`config.mk`:
```
export PLATFORM = asap7
export DESIGN_NAME = a1csah_seq_adder
export DESIGN_NICKNAME = d
export VERILOG_FILES = /design/src/rtl/a1csah_seq_adder_pkg.sv /design/src/rtl/a1csah_chunk.sv /design/src/rtl/a1csah_seq_adder.sv
export SDC_FILE = /design/constraint.sdc
export NUM_CORES = 2
export LEC_CHECK = 0
export BUFFER_PORTS_ARGS = -buffer_cell BUFx4_ASAP7_75t_R
export CORE_UTILIZATION = 52
export CORNER = BC
export DETAILED_ROUTE_END_ITERATION = 8
export PLACE_DENSITY_LB_ADDON = 0.08
export SLEW_MARGIN = 20
export SYNTH_ARGS = -nofsm -noshare
export SYNTH_HDL_FRONTEND = slang
export SYNTH_SLANG_ARGS = --single-unit
```
`constraint.sdc`:
```
# times in ps, capacitances in fF
create_clock -name clk -period 600 [get_ports clk]
set_clock_uncertainty 15 [all_clocks]
set_input_delay 90 -clock clk [delete_from_list [all_inputs] [get_ports clk]]
set_output_delay 90 -clock clk [all_outputs]
set_load 1 [all_outputs]
```
`src/rtl/a1csah_seq_adder_pkg.sv`:
```
// Shared definitions for the sequential add-one carry-select adder:
// FSM state encoding and the chunk counter width helper.
package a1csah_seq_adder_pkg;

  typedef enum logic [1:0] {
    IDLE = 2'd0,
    RUN  = 2'd1,
    DONE = 2'd2
  } state_t;

  // A single-chunk configuration still needs a 1-bit counter to stay legal.
  function automatic int count_width(input int chunks);
    return (chunks > 1) ? $clog2(chunks) : 1;
  endfunction

endpackage

```
`src/rtl/a1csah_chunk.sv`:
```
// W-bit hierarchical add-one carry-select adder: each BLK-bit block forms a+b and
// (a+b)+1, the block carry selects one, and block generate/propagate form the group terms.
module a1csah_chunk #(
  parameter int W   = 64,
  parameter int BLK = 8
) (
  input  logic         cin,
  input  logic [W-1:0] a,
  input  logic [W-1:0] b,
  output logic [W-1:0] s,
  output logic         gen,
  output logic         prop,
  output logic         cout
);

  localparam int NB = W / BLK;

  always_comb begin
    logic           carry;
    logic           g_acc;
    logic           p_acc;
    logic           c0;
    logic           pb;
    logic [BLK-1:0] sum0;
    logic [BLK-1:0] sum1;
    s     = '0;
    carry = cin;
    g_acc = 1'b0;
    p_acc = 1'b1;
    c0    = 1'b0;
    pb    = 1'b0;
    sum0  = '0;
    sum1  = '0;
    for (int i = 0; i < NB; i++) begin
      {c0, sum0} = {1'b0, a[i*BLK +: BLK]} + {1'b0, b[i*BLK +: BLK]};
      sum1       = sum0 + BLK'(1);
      pb         = &(a[i*BLK +: BLK] ^ b[i*BLK +: BLK]);
      s[i*BLK +: BLK] = carry ? sum1 : sum0;
      // The add-one result carries out only if the block generates or fully propagates.
      g_acc = c0 | (pb & g_acc);
      p_acc = p_acc & pb;
      carry = c0 | (pb & carry);
    end
    gen  = g_acc;
    prop = p_acc;
    cout = carry;
  end

endmodule

```
`src/rtl/a1csah_seq_adder.sv`:
```
// Multi-cycle N-bit adder that walks the operands W bits per cycle through one
// shared a1csah_chunk core, chaining a registered carry and group G/P terms.
module a1csah_seq_adder
  import a1csah_seq_adder_pkg::*;
#(
  parameter int N = 256,
  parameter int W = 64
) (
  input  logic         clk,
  input  logic         rst,
  input  logic         in_valid,
  output logic         in_ready,
  input  logic         cin,
  input  logic [N-1:0] a,
  input  logic [N-1:0] b,
  output logic         out_valid,
  input  logic         out_ready,
  output logic [N-1:0] s,
  output logic         cout,
  output logic         gen,
  output logic         prop
);

  localparam int CHUNKS = N / W;
  localparam int KW     = count_width(CHUNKS);

  state_t state;
  state_t next_state;

  logic [KW-1:0]              k;
  logic [CHUNKS-1:0][W-1:0]   a_reg;
  logic [CHUNKS-1:0][W-1:0]   b_reg;
  logic [CHUNKS-1:0][W-1:0]   s_reg;
  logic                       carry;
  logic                       g_acc;
  logic                       p_acc;
  logic                       cout_reg;
  logic                       gen_reg;
  logic                       prop_reg;

  logic [W-1:0] core_s;
  logic         core_gen;
  logic         core_prop;
  logic         core_cout;
  logic         last;
  logic         g_next;
  logic         p_next;

  a1csah_chunk #(.W(W)) u_chunk (
    .cin  (carry),
    .a    (a_reg[k]),
    .b    (b_reg[k]),
    .s    (core_s),
    .gen  (core_gen),
    .prop (core_prop),
    .cout (core_cout)
  );

  assign last   = (k == KW'(CHUNKS - 1));
  assign g_next = core_gen | (core_prop & g_acc);
  assign p_next = p_acc & core_prop;

  always_comb begin
    next_state = state;
    case (state)
      IDLE:    if (in_valid)  next_state = RUN;
      RUN:     if (last)      next_state = DONE;
      DONE:    if (out_ready) next_state = IDLE;
      default: next_state = IDLE;
    endcase
  end

  assign in_ready  = (state == IDLE);
  assign out_valid = (state == DONE);
  assign s         = s_reg;
  assign cout      = cout_reg;
  assign gen       = gen_reg;
  assign prop      = prop_reg;

  // Carry into the core is always the registered carry, never the cin port.
  always_ff @(posedge clk) begin
    if (rst) begin
      state    <= IDLE;
      k        <= '0;
      a_reg    <= '0;
      b_reg    <= '0;
      s_reg    <= '0;
      carry    <= 1'b0;
      g_acc    <= 1'b0;
      p_acc    <= 1'b1;
      cout_reg <= 1'b0;
      gen_reg  <= 1'b0;
      prop_reg <= 1'b0;
    end else begin
      state <= next_state;
      case (state)
        IDLE: begin
          if (in_valid) begin
            a_reg <= a;
            b_reg <= b;
            carry <= cin;
            g_acc <= 1'b0;
            p_acc <= 1'b1;
            k     <= '0;
          end
        end
        RUN: begin
          s_reg[k] <= core_s;
          carry    <= core_cout;
          g_acc    <= g_next;
          p_acc    <= p_next;
          k        <= k + 1'b1;
          if (last) begin
            k        <= '0;
            cout_reg <= core_cout;
            gen_reg  <= g_next;
            prop_reg <= p_next;
          end
        end
        default: ;
      endcase
    end
  end

endmodule

```
### Word-level counts from Yosys, hierarchy flattened

Cells that the tools add are included.
Widths: inputs -> output; s select.

* bits in writable memories: 0
* bits in read-only memories: 0
* memories: 0
* word-level logic and storage cells: 136
* input bits: 517
* register bits after elaboration: 778
* output and inout port bits: 261
* latch bits: 0

* equality and inequality tests: 6
* muxes and demuxes: 28
* $add $sub $neg: 17
* multiply operators: 0
* divide/modulo/power cells: 0
* bitwise logic cells: 48
* magnitude comparators: 2
* shift-type cells: 0
* reductions and logical operators: 15

Operators by type and width (number)
* $bmux 64 s2: 2
* $bwmux 256: 1
* $mux 64: 3
* $demux 64 s2: 1
* $add 8x8->9: 8
* $add 8x1->8 const B: 8
* $mux 8: 8
* $reduce_and 8->1: 8
* $xor 8x8->8: 8
* $and 1x1->1: 24
* $or 1x1->1: 16
* $mux 2: 5
* $pmux 1 s2: 3
* $pmux 2 s3: 1
* $reduce_and 2->1: 3
* $eq 2x2->1 const B: 2
* $ne 2x2->1 const B: 2
* $pmux 2 s2: 1
* $lt 2x3->1 const B: 1
* $mux 1: 3
* $reduce_and 3->1: 1
* $add 2x1->2 const B: 1
* $eq 2x1->1 const B: 1
* $ge 2x1->1 const B: 1
* other kinds (4): 4

### Depth between registers and ports, before layout

* word-level depth: 21
* depth in mapped cells: 28
* gate-level depth less buffers: 23

### Modules after synthesis

A second synthesis with hierarchy kept.

* cells, all modules: 4180
* area total of the unflattened synthesis: 550.380 um2

Modules (own cells, without submodules)
* a1csah_seq_adder: instances 1, sequential area each 226.865 um2, cells each 3729, area an instance 495.356 um2
* a1csah_chunk: instances 1, sequential area each 0.000 um2, cells each 451, area an instance 55.025 um2

### Worst setup path after synthesis

No wires, ideal clock.

* kind: flip-flop to flip-flop
* from: reg k[0]
* to: reg s_reg, in the netlist s[120]
* cell stages (with the launch flop): 27
* path buffers: 11
* arrival time: 619.3 ps
* library setup time: 10.1 ps
* period minus slack after synthesis: 644.4 ps
* path slack: -44.4 ps
* data required time: 574.9 ps
* cell sequence: DFFHQNx1 BUFx6f BUFx3 BUFx6f BUFx4f BUFx6f BUFx3 BUFx3 BUFx3 BUFx2 BUFx2 NAND2x1 OA211x2 AO21x1 FAx1 INVx1 FAx1 INVx1 NAND2x1 NOR2x1 OA211x2 OR2x6 INVx2 BUFx6f FAx1 OR2x2 OA211x2

* word-level cells in the longest chain between the ends: 20
* elaborated cells between the ends (all ways): 48
* classes of those cells: add/sub (9); order compare (2); mux (8); bitwise (21); reduce/logical (8)

RTL lines
* start, declared: RTL line a1csah_seq_adder.sv:30 `logic [KW-1:0] k;`
* start signal, assigned: RTL line a1csah_seq_adder.sv:112 `k <= k + 1'b1;`
* branches (longest 18 deep; another with $add 8x8->9)
* $mux 8 (*): RTL line a1csah_chunk.sv:38 `s[i*BLK +: BLK] = carry ? sum1 : sum0;`
* via core_s[56]: RTL line a1csah_seq_adder.sv:41 `logic [W-1:0] core_s;`
* $bwmux 256 (*): RTL line a1csah_seq_adder.sv:108 `s_reg[k] <= core_s;`
* end signal, assigned by index: RTL line a1csah_seq_adder.sv:108
* end, declared: RTL line a1csah_seq_adder.sv:33 `logic [CHUNKS-1:0][W-1:0] s_reg;`

Mark *: on every way through the listed nets, which the timed path passes. The select of a mux whose other input is x is not followed.
A chain may end at the register's enable or synchronous reset.

### Final worst setup path

* from: reg k[0]
* to: reg s_reg, in the netlist s[184]

The elaborated chain is that of the path after synthesis.

==> metrics.cfg <==
[status]
status=complete, but fails checks
violations=setup timing

[drt]
vias=42900
drtAntennaViolNets=0
postRouteWirelength_um=15700
first_pass_iters=4
drc_errors=0
top_layer=M6
route.m3.wl_um=6650
wl_m2_um=6240
wl_m4_um=2190
wire_per_inst_um=2.97
avgViaCountPerCell=8.09
drtIter0Drc=1305

[layout]
finalNonFillerCells=5296
drive_gt1_frac=0.455
finalInstanceArea_um2=658
num-fill-cells=5812
fin_util=0.603
area_growth_pct=14.7
antennaDiodeCount=0
nNetsFinal=5505

[timing]
slew_viol_final=0
hold_violations=0
worstMarginPinSlew_ps=240
slew_headroom=0.249
timing.fmax_mhz=1600
hold_ws_ps=15.4
min_period_ps=625
postLayoutSetupSlackWorst_ps=-25.0
finalSetupViolations=17
min_period_over_period=1.04

[pwr]
total_leakage_power_nw=438
max-vdd-ir-drop_v=0.00346
powerDensity_nw_per_um2=7780
power.total_w=0.00512

[cts]
cts.sinks=778
ctsHoldBuffers=0
h-tree-depth=2
cts_tree=built
cts_buffers=40
clock-root-buffer=BUFx8
clock_path_buffers=3
cts.reportedPaths.clkPinSlew_ps=21
clkLatencyLatePin_ps=80

[synthesis]
ys_ff_latch=778
async_reset_ff_frac=0
ys_seq_area_frac=0.395
ys.flop_type=DFFHQNx1
synth_area_um2=574
avgSynthCellArea_um2=0.129
synth_cell_types=45
synth_cells=4446
synth_top_cell_by_area=DFFHQNx1
synth_nets=4992
synth_warnings=1
yosysTopAreaCellShare=0.395
yosys-top-cells-area=DFFHQNx1 (40%), OA211x2 (17%), NAND2x1 (8.8%)

[setup_path]
endpoint_kind=register
worstSetupPathType=register to register
startpoint=k[0]
cp.arrival_ps=682
startpoint_type=register
rr_startpoint=k[0]
required_ps=657
critPathMaxFanout=73

[floorplanning]
initial_core_util=0.526
dieArea_um2=1240
ioPinCount=778
die-width_um=35.2
die_h_um=35.2
rows=122
fp.coreArea_um2=1090

[placement]
hpwlAfterDp_um=11800
dpl.cell_count=5218
place_area_um2=640
gp_congestion=0.584
portBuffers=777

[grt]
grt_usage=0.146
grt_max_degree=140
grt_pass1_vias=37000
grt_overflow=0
grt_first_pass_wirelength_um=22500

[worst_hold_path]
worst_hold_path_type=input pin to register
worstHoldStart=a[122]

[job]
maxCapViolations=0

==> cells by family (layout without fill, tap and decap cells) <==
| group | after synthesis | in the layout | synth area share |
|---|---|---|---|
| buf+inv | 944 | 1488 | 0.0962 |
| fa+ha+maj | 76 | 76 | 0.0211 |
| xor+xnor | 107 | 107 | 0.0299 |
| compound gates | 1450 | 1450 | 0.289 |
| flops | 778 | 778 | 0.395 |
| simple gates | 1091 | 1091 | 0.168 |
==> routing by layer <==
layer	GRT usage	vias up
M7	0	-
M6	0	0
M5	0.0347	8
M4	0.0543	473
M3	0.257	3001
M2	0.376	23300
M1	-	16100
==> cell type report <==
class	instances	area [um2]	share of cell area
multi-input combinational	2724	292	0.444
timing repair buffer	854	88.2	0.134
sequential	778	227	0.345
clock buffer	59	15.7	0.0238
inverter	561	24.7	0.0375
tap	306	8.92	0.0136
clock inverter	14	1.60	0.00244
==> critical path, cell delays in order, from the launching register on <==
cell      delay (ps)
DFFHQNx3          52
BUFx6f            23
BUFx6f            26
BUFx6f            27
AND2x4            41
AO211x2           20
OA211x2           30
OA221x2           31
AND4x1            16
AO211x2           23
OR4x2             39
AND4x1            19
OA211x2           27
OR2x6             24
INVx4             17
FAx1              32
BUFx3             20
OR2x2             16
OA211x2           26
==> report_power, final <==
part	leakage [nW]	internal, W	switching (W)
logic	295	0.000734	0.000693
clock network	16.6	0.000752	0.000723
registers	126	0.00213	0.0000901
==> cells in the mapped netlist (52+ instances only) <==
master	instances
NAND2x1	576
BUFx2	332
INVx1	558
OR3x1	64
DFFHQNx1	778
XNOR2x2	52
AND2x2	128
OR2x2	97
XOR2x2	53
AO21x1	381
NOR2x1	139
OA211x2	848
==> cell usage in the layout (no fill, tap or decap), types with 10 or more instances in the layout <==
master    Yosys  final
XNOR2x2      52     52
MAJx2        47     47
AO21x1      381    381
AOI21x1      27     27
AOI211x1     36     36
AND3x1       39     38
BUFx4         0    777
OA211x2     848    848
OR3x1        64     61
INVx1       558    557
XOR2x2       53     53
AO22x1       21     21
NAND2x1     576    575
BUFx16f       0     38
BUFx6f       13     28
AND2x2      128    124
FAx1         29     29
BUFx3        21     46
DFFHQNx1    778    776
OA21x2       44     44
AND4x1       23     23
OR2x2        97     97
OR4x1        10     10
AO211x2      45     45
NOR2x1      139    139
OAI21x1      14     14
==> path summary, 6_finish.rpt <==
| kind | to | slack, ps | cells after the start |
|---|---|---|---|
| max reg2reg | s[184] | -25 | 18 |
| min reg2reg | s[114] | 28 | 2 |
| max | s[184] | -25 | 18 |
| min | a_reg[122] | 15 | 2 |
==> metrics by stage <==
step,setup TNS [ps],worst slack (ps)
after floorplan,0,0.557
after global placement,-21.7,-7.43
after detailed placement,-17.9,-6.40
after CTS,0,8.94
after global routing,-55.4,-16.1
final,-171,-25.0
==> timing repair <==
item,CTS,global route
hold endpoints to repair,0,0
pin swaps,1,9
endpoints found under the setup margin,3,18
setup buffers,1,2
resized for setup,0,7
No activity file was read; power rests on OpenSTA's default activity.
